### src/rtl/ej32_obuf_if.sv
// ej32_obuf_if: byte-bus read port and byte-stream output of the OBUF reader
interface ej32_obuf_if #(parameter int ASZ = 17);
    logic           mem_req;
    logic [ASZ-1:0] mem_a;
    logic           mem_gnt;
    logic [7:0]     mem_d;
    logic           tx_valid;
    logic [7:0]     tx_data;
    logic           tx_ready;
    modport master(output mem_req, mem_a, tx_valid, tx_data, input mem_gnt, mem_d, tx_ready);
    modport slave(input mem_req, mem_a, tx_valid, tx_data, output mem_gnt, mem_d, tx_ready);
endinterface

### src/rtl/ej32_obuf_reader.sv
// ej32_obuf_reader: drains the OBUF ring over the byte bus into a small FIFO feeding a valid/ready byte stream
module ej32_obuf_reader #(
    parameter int OBUF    = 'h1400,
    parameter int OBUF_SZ = 'h200,
    parameter int ASZ     = 17,
    parameter int DEPTH   = 4,
    localparam int OW     = $clog2(OBUF_SZ),
    localparam int PW     = $clog2(DEPTH)
) (
    input  logic          clk,
    input  logic          rst_n,
    input  logic          en,
    input  logic          flush,
    input  logic [OW-1:0] wr_ofs,
    output logic [OW-1:0] rd_ofs,
    output logic          empty,
    output logic [1:0]    state,
    ej32_obuf_if.master   bus
);
    typedef enum logic [1:0] {IDLE, FETCH, HOLD, DRAIN} state_t;
    localparam logic [ASZ-1:0] BASE = ASZ'(OBUF);
    localparam logic [PW+1:0]  DEP  = (PW+2)'(DEPTH);
    state_t        st, st_n;
    logic [OW-1:0] rd_n;
    logic [PW:0]   wp, rp, cnt, cnt_n;
    logic          inflight, acc, push, pop, credit_ok, more;
    logic [7:0]    fifo [DEPTH];
    assign cnt = wp - rp;
    assign credit_ok = ({1'b0, cnt} + (PW+2)'(inflight)) < DEP;
    assign bus.mem_req = en && !flush && rd_ofs != wr_ofs && credit_ok && rst_n;
    assign bus.mem_a = BASE + ASZ'(rd_ofs);
    assign acc = bus.mem_req && bus.mem_gnt;
    assign push = inflight && !flush;
    assign pop = bus.tx_valid && bus.tx_ready && !flush;
    assign bus.tx_valid = cnt != '0;
    assign bus.tx_data = bus.tx_valid ? fifo[rp[PW-1:0]] : 8'h00;
    assign empty = rd_ofs == wr_ofs && cnt == '0 && !inflight;
    assign state = st;
    // trace state reflects the registers as they will be after this edge
    always_comb begin
        rd_n = acc ? rd_ofs + OW'(1) : rd_ofs;
        cnt_n = cnt + (PW+1)'(push) - (PW+1)'(pop);
        more = en && rd_n != wr_ofs;
        st_n = !more ? (acc ? DRAIN : IDLE) :
               (({1'b0, cnt_n} + (PW+2)'(acc)) < DEP ? FETCH : HOLD);
    end
    always_ff @(posedge clk) begin
        if (!rst_n) begin
            rd_ofs <= '0;
            inflight <= 1'b0;
            wp <= '0;
            rp <= '0;
            st <= IDLE;
        end else if (flush) begin
            rd_ofs <= wr_ofs;
            inflight <= 1'b0;
            wp <= '0;
            rp <= '0;
            st <= IDLE;
        end else begin
            rd_ofs <= rd_n;
            inflight <= acc;
            if (push) wp <= wp + (PW+1)'(1);
            if (pop) rp <= rp + (PW+1)'(1);
            st <= st_n;
        end
    end
    always_ff @(posedge clk) begin
        if (push) fifo[wp[PW-1:0]] <= bus.mem_d;
    end
endmodule

### src/flat_wrapper.sv
// flat-port wrapper written by rule: the top's interface ports become plain ports
module ej32_obuf_reader_flat 
#(
    parameter int OBUF    = 'h1400,
    parameter int OBUF_SZ = 'h200,
    parameter int ASZ     = 17,
    parameter int DEPTH   = 4,
    localparam int OW     = $clog2(OBUF_SZ),
    localparam int PW     = $clog2(DEPTH)
)
  (clk, rst_n, en, flush, wr_ofs, rd_ofs, empty, state, bus_mem_req, bus_mem_a, bus_tx_valid, bus_tx_data, bus_mem_gnt, bus_mem_d, bus_tx_ready);
  ej32_obuf_if #(.ASZ(ASZ)) bus_i ();
  input  logic clk;
  input  logic rst_n;
  input  logic en;
  input  logic flush;
  input  logic [OW-1:0] wr_ofs;
  output logic [OW-1:0] rd_ofs;
  output logic empty;
  output logic [1:0] state;
  output wire logic [$bits(bus_i.mem_req)-1:0] bus_mem_req;
  output wire logic [$bits(bus_i.mem_a)-1:0] bus_mem_a;
  output wire logic [$bits(bus_i.tx_valid)-1:0] bus_tx_valid;
  output wire logic [$bits(bus_i.tx_data)-1:0] bus_tx_data;
  input wire logic [$bits(bus_i.mem_gnt)-1:0] bus_mem_gnt;
  input wire logic [$bits(bus_i.mem_d)-1:0] bus_mem_d;
  input wire logic [$bits(bus_i.tx_ready)-1:0] bus_tx_ready;
  assign bus_mem_req = bus_i.mem_req;
  assign bus_mem_a = bus_i.mem_a;
  assign bus_tx_valid = bus_i.tx_valid;
  assign bus_tx_data = bus_i.tx_data;
  assign bus_i.mem_gnt = bus_mem_gnt;
  assign bus_i.mem_d = bus_mem_d;
  assign bus_i.tx_ready = bus_tx_ready;
  ej32_obuf_reader #(.OBUF(OBUF), .OBUF_SZ(OBUF_SZ), .ASZ(ASZ), .DEPTH(DEPTH)) u_core (.clk(clk), .rst_n(rst_n), .en(en), .flush(flush), .wr_ofs(wr_ofs), .rd_ofs(rd_ofs), .empty(empty), .state(state), .bus(bus_i));
endmodule
### config.mk
export PLATFORM = asap7
export DESIGN_NAME = ej32_obuf_reader_flat
export DESIGN_NICKNAME = d
export VERILOG_FILES = /design/src/rtl/ej32_obuf_if.sv /design/src/rtl/ej32_obuf_reader.sv /design/src/flat_wrapper.sv
export SDC_FILE = /design/constraint.sdc
export NUM_CORES = 1
export LEC_CHECK = 0
export BUFFER_PORTS_ARGS = -buffer_cell BUFx3_ASAP7_75t_R
export CORE_MARGIN = 0.5
export CORE_UTILIZATION = 62
export CORNER = TC
export DETAILED_ROUTE_END_ITERATION = 7
export PLACE_DENSITY = 0.95
export SLEW_MARGIN = 20
export SYNTH_ARGS = -nofsm -noshare
export SYNTH_HDL_FRONTEND = slang
export SYNTH_SLANG_ARGS = --single-unit
### constraint.sdc
# times in ps, capacitances in fF
create_clock -name clk -period 1230 [get_ports clk]
set_input_delay 123 -clock clk [delete_from_list [all_inputs] [get_ports clk]]
set_output_delay 123 -clock clk [all_outputs]
set_load 0.5 [all_outputs]
==> metrics.md, run 1 <==
| Metric | Value |
|---|---|
| Antenna diode count | `0` |
| Path category of the worst min-delay check | `reg2reg` |
| Global route overflow | `0` |
| Leakage power figure | `approximately 47 nW` |
| Crit path largest cell delay | `82 ps` |
| Crit-path max FO | `10` |
| Maximum number of pins on one net before global-route repair | `19` |
| Cell area after synthesis | `46.6 um^2` |
| Number of nets in the final layout | `434` |
| Actual slew at the worst max-slew pin | `150 ps` |
| Fmax | `approximately 1.9 GHz` |
| Number of global-route vias before repair | `2964` |
| Initial DRC count | `72` |
| Least setup slack across all paths after layout | `710 ps` |
| CTS Buffer Depth | `2` |
| Routability cong. | `~0.53` |
| Sequential share of the synthesized area | `around 33%` |
| Synthesized area per cell | `0.124 um^2` |
| Number of H-tree levels | `2` |
| Main synth FF type | `DFFHQNx1` |
| Half-perimeter wire length after detailed placement | `590 um` |
| Setup repair bufs after CTS | `0` |
| Num ports | `62` |
| Number of unique standard cell types used by synthesis | `44` |
| Max Cap Violations | `0` |
| Core ar. | `slightly above 70 um^2` |
| Max IR drop VDD | `0.618 mV` |
| Area leader, netlist | `DFFHQNx1` |
| Total power consumption of the routed design | `0.102 mW` |
| Routed wire length per instance | `1.61 um` |
| Outcome | `completed` |
| Share of layout cells above drive strength 1 | `42.6%` |
| Required time of the worst setup path | `1107 ps` |
| Cell with the largest stage delay on the worst path | `DFFHQNx1` |
| Final instance area | `51.7 um^2` |
| Post-Route Skew | `7.32 ps` |
| Power density over the cells | `1970 nW/um^2` |
| Unrepaired setup endpoints after global routing | `false` |
| Pre-CTS setup slack | `781 ps` |
| Arrival time at the worst endpoint | `397 ps` |
| Endpoints failing setup | `0` |
| Synthesis-to-finish area growth | `10.9%` |
| Endpoint type of the worst setup path | `output pin` |
| Relative slew slack | `53.3%` |
| Synth Instances | `377` |
| Commonest cells in the netlist | `DFFHQNx1, INVx1, AO21x1` |
| Post-Route Hold Slack | `63.7 ps` |
| Port Buffers | `53` |
| Drt via density | `6.70` |
| Synth warnings | `1` |
| Count of hold buffers inserted by post-cts repair | `0` |
| Resized Gates After CTS | `0` |
| First drt pass iteration count | `4` |
| Area fraction of the dominant cell type after synthesis | `32.5%` |
| Total wire length after detailed routing | `760 um` |
| Setup slack of the worst register-to-register path | `slightly below 800 ps` |
| GRT Overall Usage | `10.7%` |
| Worst setup SP type | `flop` |
| Row count | `31` |
| Die Wd | `9.67 um` |
| TritonCTS clock tree | `done` |
| Die area | `93.5 um^2` |
| Inserted Clock Buffers | `5` |
| Clock slew at the register clock pins of the worst setup and hold paths | `~48 ps` |
| Synth Register Bits | `between 50 and 60` |
| Vertical extent of the die | `9.67 um` |
| Async set or reset register ratio after synthesis | `0%` |
| Global-route wire length before repair | `1.27 mm` |
| Final max-slew violation count | `0` |
| Initial core utilization | `between 60% and 70%` |
| Shortest clock period the worst path allows after layout | `520 ps` |
| Most common cell in the synthesized netlist | `DFFHQNx1` |
| Top post-synthesis cells by area | `DFFHQNx1, AO21x1, NAND2x1, OA21x2, NOR2x1` |
| Clock sink total | `52` |
| Worst path cell trace | `INVx1, AND2x2, FAx1, XNOR2x1, XOR2x2, OR3x1, OA21x2, BUFx3` |
| CTS root buffer | `BUFx2` |
| Overall via count from detail_route | `3171` |
| Clock latency of the later-clocked register in the worst-skew pair | `60 ps` |
| ANT nets after route | `0` |
| Final total negative setup slack | `0 ps` |
| Count of endpoints failing hold in the final timing report | `0` |
| DR DRC count | `0` |
| Post-placement cell area | `50.9 um^2` |
| Period Utilization, post-route | `42.3%` |
| Crit Path Class | `reg2out` |
## critical path, delay by kind of cell, from the launching register on
family                     cells  cell delay [ps]
and+or+nand+nor                2               86
buffers and inverters          2               39
xor gates and xnor gates       2               68
DFF                            1               82
adders and majority gates      1               27
AOI/OAI and AO/OA              1               34
## metrics by stage
| stage | util, % | std cells |
|---|---|---|
| 2_1_floorplan | - | 383 |
| 3_3_place_gp | 70.4 | 463 |
| 3_5_place_dp | 70.8 | 465 |
| 4_1_cts | 71.9 | 473 |
| 5_1_grt | 71.9 | 473 |
| 6_report | 71.9 | 473 |
## per-layer routing
| layer | wire length [um] | track usage (%) |
|---|---|---|
| M2 | 274 | 23.5 |
| M3 | 382 | 22.6 |
| M4 | 78 | 2.41 |
| M5 | 25 | 3.21 |
| M6 | 0 | 0 |
| M7 | 0 | 0 |
## state kept, by name, indices dropped and copies added, names as in the netlist, named ones only
register / count
u_core.fifo: 32
u_core.rd_ofs: 9
u_core.rp: 3
u_core.wp: 3
u_core.state: 2
u_core.inflight: 1
## cell type report
type	count	area, um^2
sequential	52	15.2
fill	358	20.2
clock buffer	5	0.365
inverter	42	1.90
tie	8	0.350
multi-input combinational	246	26.7
clock inverter	3	0.467
timing repair buffer	55	4.93
tap	62	1.81
## cell usage in the layout, fill, tap and decap left out, types with 7 or more instances in the layout
cell	n
AO21x1	34
XOR2x2	14
AND2x2	19
AND3x1	12
INVx1	40
BUFx3	53
OA211x2	21
OR3x1	7
XNOR2x2	9
NOR2x1	28
OA21x2	26
NAND2x1	31
DFFHQNx1	52
## logic make-up after synthesis
logic type | after synthesis | synth area share [%]
AOI/OAI and AO/OA | 92 | 21.1
xor gates and xnor gates | 28 | 9.79
adders and majority gates | 1 | 0.438
DFF | 52 | 32.5
other | 2 | 0.188
and+or+nand+nor | 125 | 26.0
buffers and inverters | 77 | 9.95
## path summary, 6_finish.rpt
kind / cells past startpoint / from / endpoint
max: 8 / u_core.rp[0] / bus_tx_data[3]
min: 2 / u_core.fifo[3][2] / u_core.fifo[3][2]
max reg2reg: 10 / u_core.rp[0] / u_core.state[1]
min reg2reg: 2 / u_core.fifo[3][2] / u_core.fifo[3][2]
## where the power goes
group / total, mW / internal, mW / switching, mW
Clock: 0.0225 / 0.00555 / 0.0169
Sequential: 0.0573 / 0.0540 / 0.00331
Combinational: 0.0221 / 0.0136 / 0.00848
Total: 0.102 / 0.0731 / 0.0287
Power figures use the tool's default switching activity.
==> run 2: changes to the inputs <==
--- a/config.mk
+++ b/config.mk
@@ -7,10 +7,10 @@
 export LEC_CHECK = 0
 export BUFFER_PORTS_ARGS = -buffer_cell BUFx3_ASAP7_75t_R
 export CORE_MARGIN = 0.5
-export CORE_UTILIZATION = 62
+export CORE_UTILIZATION = 57
 export CORNER = TC
 export DETAILED_ROUTE_END_ITERATION = 7
-export PLACE_DENSITY = 0.95
+export PLACE_DENSITY = 0.92
 export SLEW_MARGIN = 20
 export SYNTH_ARGS = -nofsm -noshare
 export SYNTH_HDL_FRONTEND = slang
==> constraint.sdc (replaced) <==
# times in ps, capacitances in fF
create_clock -name clk -period 500 [get_ports clk]
set_input_delay 50 -clock clk [delete_from_list [all_inputs] [get_ports clk]]
set_output_delay 50 -clock clk [all_outputs]
set_load 0.5 [all_outputs]
==> run 2 against run 1 <==
Compared with the run above: global-route usage decreased by 0.23 points; critical path depth increased by 2; critical path type is now reg2reg; design area rose by 1.3%; sequential power grew 150%; combinational power rose by 150%; core utilization down 6.4 points; clock skew fell by 0.37 ps; total power increased to 2.7 times the previous value; critical endpoint is now u_core.state[1]; final cell count is 1.3% higher; worst hold slack worse by 62 ps.
==> metrics.md, run 2 (synthesis gave the netlist of run 1 again) <==
| Metric | Value |
|---|---|
| DR DRC count | `0` |
| Die Wd | `roughly 10 um` |
| Filler instances | `roughly 390` |
| Shortest clock period the worst path allows after layout | `461 ps` |
| Largest register FFs | `32` |
| Overall via count from detail_route | `3304` |
| Inserted Clock Buffers | `5` |
| Maximum number of pins on one net before global-route repair | `19` |
| Max Cap Violations | `0` |
| Global route overflow | `0` |
| Total wire length after detailed routing | `827 um` |
| Row count | `33` |
| Drt via density | `6.90` |
| TritonCTS clock tree | `done` |
| Routed wire length per instance | `1.73 um` |
| M3 demand-to-capacity share in global routing | `22.5%` |
| Fmax | `2.17 GHz` |
| First drt pass iteration count | `4` |
| Commonest non-fill, non-tap cell in the layout | `BUFx3` |
| Max IR drop VDD | `1.96 mV` |
| Utilization after layout | `65.6%` |
| Post-placement cell area | `between 50 and 60 um^2` |
| Share of layout cells above drive strength 1 | `42.9%` |
| Vertical extent of the die | `between 10 and 15 um` |
| Core ar. | `approximately 80 um^2` |
| Clock sink total | `52` |
| Crit-path max FO | `5` |
| Period Utilization, post-route | `92.1%` |
| Synthesis-to-finish area growth | `12.4%` |
| Final total negative setup slack | `0 ps` |
| Clock slew at the register clock pins of the worst setup and hold paths | `54 ps` |
| Endpoints failing setup | `0` |
| Actual slew at the worst max-slew pin | `149 ps` |
| Half-perimeter wire length after detailed placement | `606 um` |
| Routability cong. | `0.536` |
| ANT nets after route | `0` |
| Global routing's busiest layer | `M2` |
| Crit Path Class | `reg2reg` |
| CTS root buffer | `BUFx2` |
| Post-Route Skew | `6.95 ps` |
| Worst setup SP type | `flop` |
| Count of endpoints failing hold in the final timing report | `0` |
| Unrepaired setup endpoints after global routing | `false` |
| Resized Gates After CTS | `0` |
| Clock latency of the later-clocked register in the worst-skew pair | `61 ps` |
| Initial DRC count | `47` |
| GRT Overall Usage | `10.5%` |
| Global-route wire length before repair | `1.35 mm` |
| Power density over the cells | `5230 nW/um^2` |
| Number of nets in the final layout | `~440` |
| Relative slew slack | `53.6%` |
| Arrival time at the worst endpoint | `about 510 ps` |
| Required time of the worst setup path | `549 ps` |
| Setup repair bufs after CTS | `0` |
| Number of global-route vias before repair | `3111` |
| Final max-slew violation count | `0` |
| Port Buffers | `53` |
| Die area | `101 um^2` |
| Number of H-tree levels | `2` |
| Routing usage on M4 | `1.80%` |
| M2 usage | `23.2%` |
| Antenna diode count | `0` |
| Path category of the worst min-delay check | `in2reg` |
| Count of hold buffers inserted by post-cts repair | `0` |
| Outcome | `completed` |
| Initial core utilization | `58.4%` |
| Leakage power figure | `48.3 nW` |
| CTS Buffer Depth | `2` |
| Final instance area | `about 52 um^2` |
| Num ports | `62` |
| Commonest cells after routing, fill and taps aside | `BUFx3, DFFHQNx1, INVx1` |
| Endpoint type of the worst setup path | `flop` |
## run 2: cell count changes in the layout (fill, tap and decap cells not counted)
cell / delta
BUFx2: +2
INVx3: -2
BUFx24: +1
CKINVDCx5p33: -1
CKINVDCx6p67: +1
INVx5: +1
## run 2: final timing paths
kind / end / slack, ps / cells past startpoint / from
worst max-delay path: u_core.state[1] / 39 / 10 / u_core.rp[0]
worst min-delay path: u_core.fifo[0][7] / 2 / 2 / bus_mem_d[7]
worst max register to register: u_core.state[1] / 39 / 10 / u_core.rp[0]
worst min register to register: u_core.fifo[3][4] / 63 / 2 / u_core.fifo[3][4]
## run 2: per-stage QoR
step                      hold slack [ps]  setup WS (ps)  total power, mW  cells
final                                2.11           39.4            0.274    479
after global routing               -0.270           26.3            0.281    479
after CTS                            1.44           42.3            0.274    477
after detailed placement             65.5           54.8            0.201    469
after global placement               65.5           65.1            0.199    467
after floorplan                      55.1           79.4            0.190    383
## run 2: worst max-delay path, stage by stage, from the launching register on
cell and delay [ps]:
DFFHQNx1 82, INVx1 24, AND2x2 27, FAx1 64
INVx1 39, OR3x2 29, AND4x2 48, AND3x2 42
XOR2x1 26, AND5x2 43, AO22x2 23
## run 2: area by class of cell
class,instances,area [um^2],area share (%)
tap,66,1.92,3.67
clock inverter,2,0.452,0.863
tie,8,0.350,0.668
sequential,52,15.2,28.9
multi-input combinational,246,26.7,51.0
inverter,42,1.90,3.62
clock buffer,6,0.802,1.53
timing repair buffer,57,5.07,9.69
## run 2: power breakdown
part / internal [mW] / switching, mW / leakage, nW
Clock: 0.0335 / 0.0444 / 1.36
Combinational: 0.0337 / 0.0213 / 35.3
Sequential: 0.133 / 0.00818 / 11.6
## run 2: routing by layer
layer | routed length, um | vias up
M4 | 72 | 47
M2 | 297 | 1747
M6 | 0 | 0
M1 | - | 1286
M3 | 432 | 224
M5 | 25 | 0
M7 | 0 | -
